[config.mk]
export PLATFORM = ihp-sg13g2
export DESIGN_NAME = gcd_ctrl_flat
export DESIGN_NICKNAME = d
export VERILOG_FILES = /design/src/rtl/gcd_pkg.sv /design/src/rtl/gcd_ctrl_if.sv /design/src/rtl/gcd_iter_cnt.sv /design/src/rtl/gcd_ctrl.sv /design/src/flat_wrapper.sv
export SDC_FILE = /design/constraint.sdc
export NUM_CORES = 1
export LEC_CHECK = 0
export BUFFER_PORTS_ARGS = -buffer_cell sg13g2_buf_4
export CAP_MARGIN = 20
export CORE_AREA = 24 24 87 90
export CTS_CLUSTER_SIZE = 8
export DETAILED_ROUTE_END_ITERATION = 8
export DIE_AREA = 0 0 111 114
export SLEW_MARGIN = 40
export SYNTH_ARGS = -nofsm -noshare
export SYNTH_HDL_FRONTEND = slang
export SYNTH_HIERARCHICAL = 1
export SYNTH_SLANG_ARGS = --single-unit
[constraint.sdc]
create_clock -name i_clk -period 1.8 [get_ports i_clk]
set_clock_uncertainty 0.1 [all_clocks]
set_input_delay 0.09 -clock i_clk [delete_from_list [all_inputs] [get_ports i_clk]]
set_output_delay 0.09 -clock i_clk [all_outputs]
set_load 0.03 [all_outputs]
[src/rtl/gcd_pkg.sv]
// Shared types and encodings for the subtractive GCD controller and its datapath.
package gcd_pkg;

  localparam int DEF_DATA_WIDTH = 8;

  typedef enum logic [2:0] {
    IDLE   = 3'd0,
    LOAD_A = 3'd1,
    LOAD_B = 3'd2,
    CMP    = 3'd3,
    SUB_A  = 3'd4,
    SUB_B  = 3'd5,
    DONE   = 3'd6
  } gcd_state_e;

  // Datapath mux encodings; the datapath decodes the same constants.
  localparam logic SEL_IN_BUS        = 1'b0;
  localparam logic SEL_IN_SUB        = 1'b1;
  localparam logic SEL_SUB_A_MINUS_B = 1'b0;
  localparam logic SEL_SUB_B_MINUS_A = 1'b1;

  function automatic logic state_is_busy(input gcd_state_e s);
    return (s != IDLE);
  endfunction

endpackage

[src/rtl/gcd_ctrl_if.sv]
// Control/status bundle between the GCD controller (slave) and the datapath/requester side (master).
interface gcd_ctrl_if;
  import gcd_pkg::*;

  // start is a level request, only honoured while the controller is idle;
  // done is a single-cycle pulse, with res_sel/err valid alongside it.
  logic       start;
  logic       lt;
  logic       gt;
  logic       eq;
  logic       a_zero;
  logic       b_zero;
  logic       ld_A;
  logic       ld_B;
  logic       sel_in;
  logic       sel_sub;
  logic       busy;
  logic       done;
  logic       res_sel;
  logic       err;
  gcd_state_e dbg_state;

  modport master (
    output start, lt, gt, eq, a_zero, b_zero,
    input  ld_A, ld_B, sel_in, sel_sub, busy, done, res_sel, err, dbg_state
  );

  modport slave (
    input  start, lt, gt, eq, a_zero, b_zero,
    output ld_A, ld_B, sel_in, sel_sub, busy, done, res_sel, err, dbg_state
  );

endinterface

[src/rtl/gcd_iter_cnt.sv]
// Saturating iteration counter with synchronous clear and increment.
module gcd_iter_cnt #(
  parameter int WIDTH = 8,
  parameter int LIMIT = 255
) (
  input  logic i_clk,
  input  logic i_rst,
  input  logic clr_i,
  input  logic inc_i,
  output logic at_limit_o
);

  logic [WIDTH-1:0] cnt_q;
  logic [WIDTH-1:0] cnt_d;

  always_comb begin
    cnt_d = cnt_q;
    if (clr_i) begin
      cnt_d = '0;
    end else if (inc_i && (cnt_q != {WIDTH{1'b1}})) begin
      cnt_d = cnt_q + 1'b1;
    end
  end

  always_ff @(posedge i_clk or posedge i_rst) begin
    if (i_rst) begin
      cnt_q <= '0;
    end else begin
      cnt_q <= cnt_d;
    end
  end

  assign at_limit_o = (cnt_q == LIMIT[WIDTH-1:0]);

endmodule

[src/rtl/gcd_ctrl.sv]
// Moore control FSM for the subtractive GCD datapath.
// Optional iteration timeout enabled by defining GCD_CTRL_TIMEOUT_EN.
module gcd_ctrl
  import gcd_pkg::*;
#(
  parameter int DATA_WIDTH = DEF_DATA_WIDTH,
  parameter int MAX_ITER   = 255
) (
  input  logic       i_clk,
  input  logic       i_rst,
  gcd_ctrl_if.slave  ctrl
);

  gcd_state_e state_q, state_d;
  logic       res_sel_q, res_sel_d;
  logic       err_q, err_d;
  logic       at_limit;

  if (MAX_ITER >= (1 << DATA_WIDTH)) begin : g_bad_cfg
    $error("MAX_ITER does not fit the DATA_WIDTH-bit iteration counter");
  end

`ifdef GCD_CTRL_TIMEOUT_EN
  gcd_iter_cnt #(
    .WIDTH (DATA_WIDTH),
    .LIMIT (MAX_ITER)
  ) u_iter_cnt (
    .i_clk      (i_clk),
    .i_rst      (i_rst),
    .clr_i      (state_q == LOAD_A),
    .inc_i      ((state_q == SUB_A) || (state_q == SUB_B)),
    .at_limit_o (at_limit)
  );
`else
  assign at_limit = 1'b0;
`endif

  always_ff @(posedge i_clk or posedge i_rst) begin
    if (i_rst) begin
      state_q   <= IDLE;
      res_sel_q <= 1'b0;
      err_q     <= 1'b0;
    end else begin
      state_q   <= state_d;
      res_sel_q <= res_sel_d;
      err_q     <= err_d;
    end
  end

  always_comb begin
    state_d   = state_q;
    res_sel_d = res_sel_q;
    err_d     = err_q;
    unique case (state_q)
      IDLE: begin
        if (ctrl.start) begin
          state_d   = LOAD_A;
          res_sel_d = 1'b0;
          err_d     = 1'b0;
        end
      end
      LOAD_A: state_d = LOAD_B;
      LOAD_B: state_d = CMP;
      CMP: begin
        // A==0 alone means B holds the answer; both zero reports A.
        if (ctrl.a_zero) begin
          state_d   = DONE;
          res_sel_d = ~ctrl.b_zero;
        end else if (ctrl.b_zero || ctrl.eq) begin
          state_d   = DONE;
          res_sel_d = 1'b0;
        end else if (at_limit) begin
          state_d = DONE;
          err_d   = 1'b1;
        end else if (ctrl.gt) begin
          state_d = SUB_A;
        end else if (ctrl.lt) begin
          state_d = SUB_B;
        end else begin
          state_d = DONE;
          err_d   = 1'b1;
        end
      end
      SUB_A:   state_d = CMP;
      SUB_B:   state_d = CMP;
      DONE:    state_d = IDLE;
      default: state_d = IDLE;
    endcase
  end

  always_comb begin
    ctrl.ld_A      = 1'b0;
    ctrl.ld_B      = 1'b0;
    ctrl.sel_in    = SEL_IN_BUS;
    ctrl.sel_sub   = SEL_SUB_A_MINUS_B;
    ctrl.done      = 1'b0;
    ctrl.busy      = state_is_busy(state_q);
    ctrl.res_sel   = res_sel_q;
    ctrl.err       = err_q;
    ctrl.dbg_state = state_q;
    unique case (state_q)
      LOAD_A: ctrl.ld_A = 1'b1;
      LOAD_B: ctrl.ld_B = 1'b1;
      SUB_A: begin
        ctrl.ld_A    = 1'b1;
        ctrl.sel_in  = SEL_IN_SUB;
        ctrl.sel_sub = SEL_SUB_A_MINUS_B;
      end
      SUB_B: begin
        ctrl.ld_B    = 1'b1;
        ctrl.sel_in  = SEL_IN_SUB;
        ctrl.sel_sub = SEL_SUB_B_MINUS_A;
      end
      DONE:    ctrl.done = 1'b1;
      default: ;
    endcase
  end

endmodule

[src/flat_wrapper.sv]
// flat-port wrapper written by rule: the top's interface ports become plain ports
module gcd_ctrl_flat import gcd_pkg::*;
#(
  parameter int DATA_WIDTH = DEF_DATA_WIDTH,
  parameter int MAX_ITER   = 255
)
  (i_clk, i_rst, ctrl_start, ctrl_lt, ctrl_gt, ctrl_eq, ctrl_a_zero, ctrl_b_zero, ctrl_ld_A, ctrl_ld_B, ctrl_sel_in, ctrl_sel_sub, ctrl_busy, ctrl_done, ctrl_res_sel, ctrl_err, ctrl_dbg_state);
  gcd_ctrl_if ctrl_i ();
  input  logic i_clk;
  input  logic i_rst;
  input wire logic [$bits(ctrl_i.start)-1:0] ctrl_start;
  input wire logic [$bits(ctrl_i.lt)-1:0] ctrl_lt;
  input wire logic [$bits(ctrl_i.gt)-1:0] ctrl_gt;
  input wire logic [$bits(ctrl_i.eq)-1:0] ctrl_eq;
  input wire logic [$bits(ctrl_i.a_zero)-1:0] ctrl_a_zero;
  input wire logic [$bits(ctrl_i.b_zero)-1:0] ctrl_b_zero;
  output wire logic [$bits(ctrl_i.ld_A)-1:0] ctrl_ld_A;
  output wire logic [$bits(ctrl_i.ld_B)-1:0] ctrl_ld_B;
  output wire logic [$bits(ctrl_i.sel_in)-1:0] ctrl_sel_in;
  output wire logic [$bits(ctrl_i.sel_sub)-1:0] ctrl_sel_sub;
  output wire logic [$bits(ctrl_i.busy)-1:0] ctrl_busy;
  output wire logic [$bits(ctrl_i.done)-1:0] ctrl_done;
  output wire logic [$bits(ctrl_i.res_sel)-1:0] ctrl_res_sel;
  output wire logic [$bits(ctrl_i.err)-1:0] ctrl_err;
  output wire logic [$bits(ctrl_i.dbg_state)-1:0] ctrl_dbg_state;
  assign ctrl_i.start = ctrl_start;
  assign ctrl_i.lt = ctrl_lt;
  assign ctrl_i.gt = ctrl_gt;
  assign ctrl_i.eq = ctrl_eq;
  assign ctrl_i.a_zero = ctrl_a_zero;
  assign ctrl_i.b_zero = ctrl_b_zero;
  assign ctrl_ld_A = ctrl_i.ld_A;
  assign ctrl_ld_B = ctrl_i.ld_B;
  assign ctrl_sel_in = ctrl_i.sel_in;
  assign ctrl_sel_sub = ctrl_i.sel_sub;
  assign ctrl_busy = ctrl_i.busy;
  assign ctrl_done = ctrl_i.done;
  assign ctrl_res_sel = ctrl_i.res_sel;
  assign ctrl_err = ctrl_i.err;
  assign ctrl_dbg_state = ctrl_i.dbg_state;
  gcd_ctrl #(.DATA_WIDTH(DATA_WIDTH), .MAX_ITER(MAX_ITER)) u_core (.i_clk(i_clk), .i_rst(i_rst), .ctrl(ctrl_i));
endmodule
==> flow_metrics.env, run 1 <==
export IMPL_max_slew_margin=0.938
export IMPL_path_cells="buf_1 -> nor2b_1 -> and2_1 -> a21oi_1 -> inv_1 -> buf_4"
export IMPL_syn_area_sq_um=601
export IMPL_track_usage=0.0182
export IMPL_hpwl_mm=1.31
export IMPL_setup_viol=0
export IMPL_status="complete, no violations"
export IMPL_cts_tree="done"
export IMPL_drt_initial_drc_count=19
export IMPL_fmax_mhz=822
export IMPL_ys_warn_count=4
export IMPL_fin_crit_sh=0.676
export IMPL_cts_buffers=3
export IMPL_avgSynthCellArea_sq_um=15.0
export IMPL_dpl_worst_slack_ns=0.763
export IMPL_dieHeight_microns=114
export IMPL_rr_startpoint="u_core/ctrl.dbg_state[1]"
export IMPL_hold_path_class="primary input to flip-flop"
export IMPL_initial_core_util=0.158
export IMPL_clkSinkCount=5
export IMPL_avgRoutedWirePerCell_microns=23.9
export IMPL_power_leakage_nw=188
export IMPL_place_gp_congestion=0.525
export IMPL_powerDensity_nw_per_um2=777
export IMPL_vias=330
export IMPL_dr_wl_metal3_microns=776
export IMPL_critPathKind="flip-flop to primary output"
export IMPL_dp_cells=59
export IMPL_grt_first_pass_wirelength_mm=2.25
export IMPL_ff2ff_path_depth=5
export IMPL_drt_total_wl_mm=1.51
export IMPL_syn_num_nets=48
export IMPL_grt_overflow_total=0
export IMPL_worstHoldStart="ctrl_b_zero"
export IMPL_final_nets=72
export IMPL_via_per_inst=5.24
export IMPL_ctsHoldBuffers=0
export IMPL_finalSetupTns_ns=0
export IMPL_drc=0
export IMPL_clock_latency_ns=0.15
export IMPL_yosysSeqAreaShare=0.408
export IMPL_drive_gt1_frac=0.397
export IMPL_firstDrtPassIters=4
export IMPL_fin_cells=63
export IMPL_critical_path_slowest_cell="dfrbpq_1"
export IMPL_dieArea_sq_um=12700
export IMPL_end_kind="primary output"
export IMPL_antenna_found_initial=0
export IMPL_cts_resized=0
export IMPL_crit_fanout=6
export IMPL_ys_seq_elements=5
export IMPL_reg2reg_slack_ns=0.80
export IMPL_metal4_length_microns=2
export IMPL_rsz0062_at_grt="false"
export IMPL_drv_fanout=0
export IMPL_final_core_util=0.229
export IMPL_port_buffer_count=18
export IMPL_metal2Wirelength_microns=726
export IMPL_synthesis_instances=40
export IMPL_fin_ws_ns=0.583
export IMPL_start_kind="flip-flop"
export IMPL_grt_max_degree=7
export IMPL_slew_violations=0
export IMPL_clock_path_buffers=2
export IMPL_maxCapViolCount=0
export IMPL_ir_drop_v=0.00212
export IMPL_core_area_sq_um=3800
export IMPL_die_w_microns=111
export IMPL_arrival_ns=1.03
export IMPL_synth_distinct_cells=20
export IMPL_ios=19
export IMPL_period_needed_ns=1.22
export IMPL_required_ns=1.61
export IMPL_synth_area_leaders="dfrbpq_1 (41%), buf_8 (7.9%), inv_1 (5.4%)"
export IMPL_antenna_left=0
export IMPL_htreeDepth=1
export IMPL_max_stage_delay_ns=0.24
export IMPL_worst_slew_pin_slew_ns=0.155
export IMPL_rows=16
export IMPL_path_clk_slew_ns=0.04
export IMPL_diodes=0
export IMPL_cts_root_buffer="buf_2"
export IMPL_holdPathStages=2
export IMPL_grt_pass1_vias=358
export IMPL_yosysTopAreaCellShare=0.408
export IMPL_reg2reg_to="u_core/ctrl.res_sel"
export IMPL_synth_top_cell_by_area="dfrbpq_1"
export IMPL_syn_to_final_growth_pct=44.7
export IMPL_cts_setup_buffers=0
export IMPL_timing_final_hold_violations=0
export IMPL_nWellTaps=0
export IMPL_hold_end="u_core/ctrl.res_sel"
placed cells by master (no fill, tap or decap), drive strengths merged:
master,instances
nor4,2
dfrbpq,5
buf,24
and2,2
nand2,3
a21oi,2
a221oi,1
nand3,1
a22oi,2
nor2,4
nor3,2
inv,8
o21ai,3
xnor2,1
nand3b,1
nor2b,2
routing by layer:
| layer | part of all wire | GRT usage |
|---|---|---|
| Metal3 | 0.52 | 0.0332 |
| Metal2 | 0.48 | 0.0401 |
| Metal4 | 0.0013 | 0 |
| Metal5 | 0 | 0 |
power breakdown:
| group | switching [mW] | internal [mW] | total, mW |
|---|---|---|---|
| Clock | 0.0305 | 0.0344 | 0.0651 |
| Combinational | 0.201 | 0.159 | 0.361 |
| Sequential | 0.0296 | 0.220 | 0.249 |
| Total | 0.261 | 0.414 | 0.675 |
per-stage QoR:
| step | total power [mW] | hold WS [ns] | cell area (sq um) |
|---|---|---|---|
| 3_5_place_dp | 0.616 | 0.182 | 836 |
| 3_3_place_gp | 0.614 | 0.171 | 836 |
| 6_report | 0.675 | 0.0186 | 869 |
| 5_1_grt | 0.723 | 0.00897 | 869 |
| 2_1_floorplan | 0.487 | 0.0714 | 601 |
| 4_1_cts | 0.684 | 0.0185 | 869 |
logic make-up (layout without fill, tap and decap cells):
| family | count (synthesis) | after routing | share of synthesized area |
|---|---|---|---|
| buffers and inverters | 9 | 32 | 0.145 |
| xor gates and xnor gates | 1 | 1 | 0.0242 |
| AOI/OAI and AO/OA | 8 | 8 | 0.145 |
| DFF | 5 | 5 | 0.408 |
| and+or+nand+nor | 17 | 17 | 0.278 |
registers in the layout, summed over array words and instances, names as in the netlist:
signal	count
u_core/ctrl.res_sel	1
u_core/ctrl.err	1
u_core/ctrl.dbg_state	3
final cells by class:
cell class	instances	area, sq um
fill	278	2930
timing repair buffer	21	283
multi-input combinational	26	269
sequential	5	245
inverter	7	39.9
clock buffer	3	27.2
clock inverter	1	5.44
worst max-delay path, delay by kind of cell, from the launching register on:
kind	cells	cell delay (ns)
AOI/OAI and AO/OA	1	0.04
buffers and inverters	3	0.30
DFF	1	0.24
and+or+nand+nor	2	0.30
how the worst max path moves through the flow:
stage,cells after the start,start,end,slack [ns]
3_3_place_gp,6,u_core/ctrl.dbg_state[2],ctrl_ld_B,0.77
2_1_floorplan,5,u_core/ctrl.dbg_state[2],ctrl_ld_B,0.52
4_1_cts,6,u_core/ctrl.dbg_state[2],ctrl_ld_B,0.58
5_1_grt,6,u_core/ctrl.dbg_state[2],ctrl_ld_B,0.48
3_5_place_dp,6,u_core/ctrl.dbg_state[2],ctrl_ld_B,0.76
6_report,6,u_core/ctrl.dbg_state[2],ctrl_ld_B,0.58
Yosys cell counts:
| library cell | count |
|---|---|
| nor2_1 | 4 |
| nand3b_1 | 1 |
| nor3_1 | 1 |
| nand3_1 | 1 |
| xnor2_1 | 1 |
| a21oi_1 | 1 |
| nor3_2 | 1 |
| nor4_1 | 1 |
| a221oi_1 | 1 |
| inv_1 | 6 |
| nand2_1 | 3 |
| inv_2 | 1 |
| dfrbpq_1 | 5 |
| nor2b_1 | 2 |
| nor4_2 | 1 |
| a21oi_2 | 1 |
| a22oi_1 | 2 |
| buf_8 | 2 |
| and2_1 | 2 |
| o21ai_1 | 3 |
(Power assumes the default switching activity.)
==> run 2: changes to the inputs <==
Clock period 1.8 ns to 1 ns, I/O delays scaled along.
==> run 2 against run 1 <==
Critical path depth fell by 1. Count of clock-buffer cells in the layout stayed put. Register-to-register slack got worse by 0.67 ns. Hold slack better by 0.018 ns. Combinational power increased by 88%. Highest routed layer unchanged. Sequential power grew 87%.
==> flow_metrics.env, run 2 (synthesized netlist as in run 1, its figures left out) <==
export IMPL_grt_overflow_total=0
export IMPL_drive_gt1_frac=0.493
export IMPL_dieHeight_microns=114
export IMPL_final_nets=76
export IMPL_via_per_inst=5.18
export IMPL_antenna_found_initial=0
export IMPL_rows=16
export IMPL_status="complete, no violations"
export IMPL_critPathKind="primary input to flip-flop"
export IMPL_fin_ws_ns=0.0339
export IMPL_crit_fanout=3
export IMPL_place_gp_congestion=0.518
export IMPL_dpl_worst_slack_ns=0.130
export IMPL_grt_first_pass_wirelength_mm=2.46
export IMPL_cts_root_buffer="buf_2"
export IMPL_max_stage_delay_ns=0.36
export IMPL_arrival_ns=0.87
export IMPL_clkSinkCount=5
export IMPL_cp_num_cells=5
export IMPL_reg2reg_to="u_core/ctrl.res_sel"
export IMPL_end_kind="flip-flop"
export IMPL_fmax_mhz=1040
export IMPL_ios=19
export IMPL_syn_to_final_growth_pct=55.3
export IMPL_period_needed_ns=0.966
export IMPL_drt_initial_drc_count=36
export IMPL_fillers=280
export IMPL_clock_path_buffers=2
export IMPL_port_buffer_count=18
export IMPL_path_cells="dlygate4sd3_1 -> buf_4 -> nor4_2 -> nand3_1 -> a221oi_1"
export IMPL_reg2reg_slack_ns=0.13
export IMPL_worstHoldStart="ctrl_a_zero"
export IMPL_diodes=0
export IMPL_crit_family="buffers and inverters"
export IMPL_hold_end="u_core/ctrl.res_sel"
export IMPL_cts_buffers=3
export IMPL_final_common_cell="buf_4"
export IMPL_firstDrtPassIters=2
export IMPL_hpwl_mm=1.33
export IMPL_critical_path_slowest_cell="dlygate4sd3_1"
export IMPL_start_kind="primary input"
export IMPL_grt_pass1_vias=388
export IMPL_rr_startpoint="u_core/ctrl.dbg_state[2]"
export IMPL_path_clk_slew_ns=0.04
export IMPL_timing_final_hold_violations=0
export IMPL_fin_crit_sh=0.966
export IMPL_die_w_microns=111
export IMPL_worst_path_buf_inv=2
export IMPL_dr_wl_metal3_microns=822
export IMPL_slew_violations=0
export IMPL_vias=347
export IMPL_initial_core_util=0.158
export IMPL_grt_max_degree=9
export IMPL_final_cell_mix="buf_4 (18), inv_1 (6), buf_2 (5)"
export IMPL_power_leakage_nw=183
export IMPL_whs_ns=0.0369
export IMPL_drv_fanout=0
export IMPL_dieArea_sq_um=12700
export IMPL_avgRoutedWirePerCell_microns=23.2
export IMPL_metal2Wirelength_microns=728
export IMPL_holdPathStages=3
export IMPL_htreeDepth=1
export IMPL_antenna_left=0
export IMPL_max_slew_margin=0.930
export IMPL_core_area_sq_um=3800
export IMPL_ir_drop_v=0.0135
export IMPL_worst_slew_pin_slew_ns=0.176
export IMPL_drt_total_wl_mm=1.56
export IMPL_maxCapViolCount=0
export IMPL_nWellTaps=0
export IMPL_hold_path_class="primary input to flip-flop"
export IMPL_cts_tree="done"
export IMPL_powerDensity_nw_per_um2=1350
export IMPL_largest_reg_flops=3
export IMPL_track_usage=0.0196
export IMPL_ff2ff_path_depth=5
export IMPL_clock_latency_ns=0.14
export IMPL_drc=0
export IMPL_setup_viol=0
export IMPL_metal4_length_microns=6
export IMPL_required_ns=0.90
[run 2: worst reg2reg max path: stages, from the launching register on]
cell      delay, ns
dfrbpq_2       0.20
buf_1          0.08
nand3b_1       0.17
inv_2          0.05
a22oi_1        0.07
o21ai_1        0.08
[run 2: area by class of cell]
type | count | area (sq um) | area share
Timing Repair Buffer | 25 | 334 | 0.358
Multi-Input combinational cell | 26 | 274 | 0.294
Sequential cell | 5 | 250 | 0.268
Clock buffer | 3 | 27.2 | 0.0292
Clock inverter | 1 | 5.44 | 0.00584
Inverter | 7 | 41.7 | 0.0447
[run 2: what timing repair did]
action	CTS	global route
gates resized for setup	0	4
setup endpoints to repair	0	4
hold endpoints to repair	1	1
hold buffers	1	1
setup buffers	0	2
[run 2: worst max path at each step]
stage / to / startpoint / slack (ns)
finish: u_core/ctrl.dbg_state[0] / ctrl_b_zero / 0.03
detailed placement: u_core/ctrl.res_sel / u_core/ctrl.dbg_state[1] / 0.13
CTS: ctrl_ld_B / u_core/ctrl.dbg_state[0] / 0.002
global placement: u_core/ctrl.res_sel / u_core/ctrl.dbg_state[1] / 0.15
global route: ctrl_done / u_core/ctrl.dbg_state[1] / -0.004
floorplan: ctrl_ld_B / u_core/ctrl.dbg_state[2] / 0.01
[run 2: metrics by stage]
stage | TNS, ns | area [sq um] | utilization | power, mW | std cells
global placement | 0 | 846 | 0.222 | 1.12 | 59
floorplan | 0 | 610 | - | 0.891 | 40
detailed placement | 0 | 846 | 0.222 | 1.13 | 59
global route | -0.00415 | 933 | 0.245 | 1.35 | 67
CTS | 0 | 894 | 0.235 | 1.25 | 64
finish | 0 | 933 | 0.245 | 1.26 | 67
[run 2: metal layers]
metal | track usage | share of wire | vias to the layer above
Metal3 | 0.0344 | 0.53 | 2
Metal2 | 0.0451 | 0.47 | 156
Metal1 | - | - | 189
Metal5 | 0 | 0 | -
Metal4 | 0 | 0.0039 | 0
[run 2: where the power goes]
group | internal (mW) | total, mW | switching, mW
logic | 0.315 | 0.679 | 0.364
registers | 0.406 | 0.466 | 0.0598
clock network | 0.0618 | 0.113 | 0.0511
total | 0.783 | 1.26 | 0.475
==> run 3: changes to the inputs <==
Clock period 1 ns to 1.1 ns, I/O delays scaled along.
==> run 3 against run 2 <==
Via count decreased by 4.0%. Worst setup slack improved by 0.062 ns. Non-clock buffer count decreased by 3. Largest cell class unchanged. Largest power group unchanged.
==> flow_metrics.env, run 3 (synthesized netlist as in run 1, its figures left out) <==
export IMPL_status="complete, no violations"
export IMPL_finalSetupTns_ns=0
export IMPL_worstSetupStartpoint="u_core/ctrl.dbg_state[2]"
export IMPL_dieHeight_microns=114
export IMPL_via_per_inst=5.20
export IMPL_fin_crit_sh=0.913
export IMPL_cts_tree="done"
export IMPL_core_area_sq_um=3800
export IMPL_powerDensity_nw_per_um2=1250
export IMPL_track_usage=0.0202
export IMPL_ir_drop_v=0.00676
export IMPL_grt_pass1_vias=412
export IMPL_rr_startpoint="u_core/ctrl.dbg_state[1]"
export IMPL_worst_path_buf_inv=2
export IMPL_cp_num_cells=5
export IMPL_endpoint="ctrl_ld_B"
export IMPL_final_cell_mix="buf_4 (18), inv_1 (7), dfrbpq_1 (5)"
export IMPL_firstDrtPassIters=4
export IMPL_htreeDepth=1
export IMPL_cts_root_buffer="buf_2"
export IMPL_antenna_found_initial=0
export IMPL_drc=0
export IMPL_cts_buffers=3
export IMPL_power_leakage_nw=187
export IMPL_initial_core_util=0.158
export IMPL_hold_path_class="primary input to flip-flop"
export IMPL_reg2reg_to="u_core/ctrl.res_sel"
export IMPL_avgRoutedWirePerCell_microns=24.3
export IMPL_hpwl_mm=1.33
export IMPL_whs_ns=0.0189
export IMPL_clockPowerShare=0.094
export IMPL_drt_total_wl_mm=1.56
export IMPL_port_buffer_count=18
export IMPL_power_switching_mw=0.428
export IMPL_vias=333
export IMPL_die_w_microns=111
export IMPL_reg2reg_slack_ns=0.21
export IMPL_max_slew_margin=0.935
export IMPL_drv_fanout=0
export IMPL_largest_reg_flops=3
export IMPL_arrival_ns=0.85
export IMPL_antenna_left=0
export IMPL_clkSinkCount=5
export IMPL_rsz0062_at_grt="false"
export IMPL_fmax_mhz=996
export IMPL_p_int_mw=0.683
export IMPL_swShare=0.385
export IMPL_clock_path_buffers=2
export IMPL_end_kind="primary output"
export IMPL_period_needed_ns=1.00
export IMPL_drive_gt1_frac=0.422
export IMPL_crit_family="simple AND/OR/NAND/NOR gates"
export IMPL_rows=16
export IMPL_required_ns=0.94
export IMPL_dpl_worst_slack_ns=0.218
export IMPL_crit_fanout=6
export IMPL_timing_final_hold_violations=0
export IMPL_critPathKind="flip-flop to primary output"
export IMPL_diodes=0
export IMPL_start_kind="flip-flop"
export IMPL_maxCapViolCount=0
export IMPL_grt_max_degree=9
export IMPL_dieArea_sq_um=12700
export IMPL_cts_resized=0
export IMPL_drt_initial_drc_count=31
export IMPL_seqPwrFrac=0.375
export IMPL_max_stage_delay_ns=0.24
export IMPL_clock_latency_ns=0.15
export IMPL_comb_power_share=0.530
export IMPL_place_gp_congestion=0.522
export IMPL_ff2ff_path_depth=4
export IMPL_slew_violations=0
export IMPL_dp_cells=59
export IMPL_final_nets=73
export IMPL_setup_viol=0
export IMPL_path_clk_slew_ns=0.04
export IMPL_grt_overflow_total=0
export IMPL_path_cells="nor2b_2 -> and2_2 -> a21oi_1 -> inv_1 -> buf_4"
export IMPL_syn_to_final_growth_pct=48.3
export IMPL_fin_total_pwr_mw=1.11
export IMPL_final_common_cell="buf_4"
export IMPL_nWellTaps=0
export IMPL_critical_path_slowest_cell="dfrbpq_1"
export IMPL_grt_first_pass_wirelength_mm=2.58
export IMPL_worstHoldStart="ctrl_lt"
export IMPL_fin_cells=64
export IMPL_worst_slew_pin_slew_ns=0.163
export IMPL_fin_ws_ns=0.0955
export IMPL_ios=19
==> run 3: cell types whose count changed in the layout (fill, tap and decap cells not counted) <==
cell / before / now
buf_2: 5 / 3
dfrbpq_1: 2 / 5
dfrbpq_2: 3 / 0
dlygate4sd3_1: 2 / 1
inv_1: 6 / 7
inv_2: 2 / 1
==> run 3: power groups by stage <==
stage               logic, mW  clock network [mW]  registers (mW)
floorplan               0.325                   0           0.479
global placement        0.594                   0           0.418
detailed placement      0.599                   0           0.420
CTS                     0.604               0.108           0.416
global route            0.651               0.120           0.428
finish                  0.589               0.105           0.417
==> run 3: per-stage QoR <==
stage,util,cell area (sq um)
floorplan,-,606
detailed placement,0.221,842
global route,0.234,891
global placement,0.221,842
CTS,0.234,891
finish,0.234,891
==> run 3: per-layer routing <==
metal	global-route usage	up-vias	wire, microns
Metal1	-	184	-
Metal2	0.0455	147	685
Metal3	0.0364	2	867
Metal4	0	0	4
Metal5	0	-	0
==> run 3: tightest hold or removal path, cell delays in order <==
cell and delay [ns]:
buf_4 0.06, nand3_1 0.05, a221oi_1 0.06
==> run 3: area by class of cell <==
type                       instances  area, sq um
clock buffer                       3         27.2
clock inverter                     1         5.44
fill                             275         2910
inverter                           7         39.9
multi-input combinational         26          274
sequential                         5          245
timing repair buffer              22          299
==> run 3: worst min-delay path by stage <==
stage | slack, ns | cells past startpoint | to
final | 0.02 | 3 | u_core/ctrl.dbg_state[0]
after global routing | 0.03 | 3 | u_core/ctrl.dbg_state[0]
after CTS | 0.02 | 3 | u_core/ctrl.dbg_state[0]
after detailed placement | 0.13 | 2 | u_core/ctrl.res_sel
after global placement | 0.12 | 2 | u_core/ctrl.res_sel
after floorplan | 0.04 | 1 | u_core/ctrl.res_sel
==> run 3: timing repair <==
item | in CTS | in global routing
endpoints found under the hold margin | 1 | 0
hold buffers | 1 | 0
setup buffers | 0 | 0
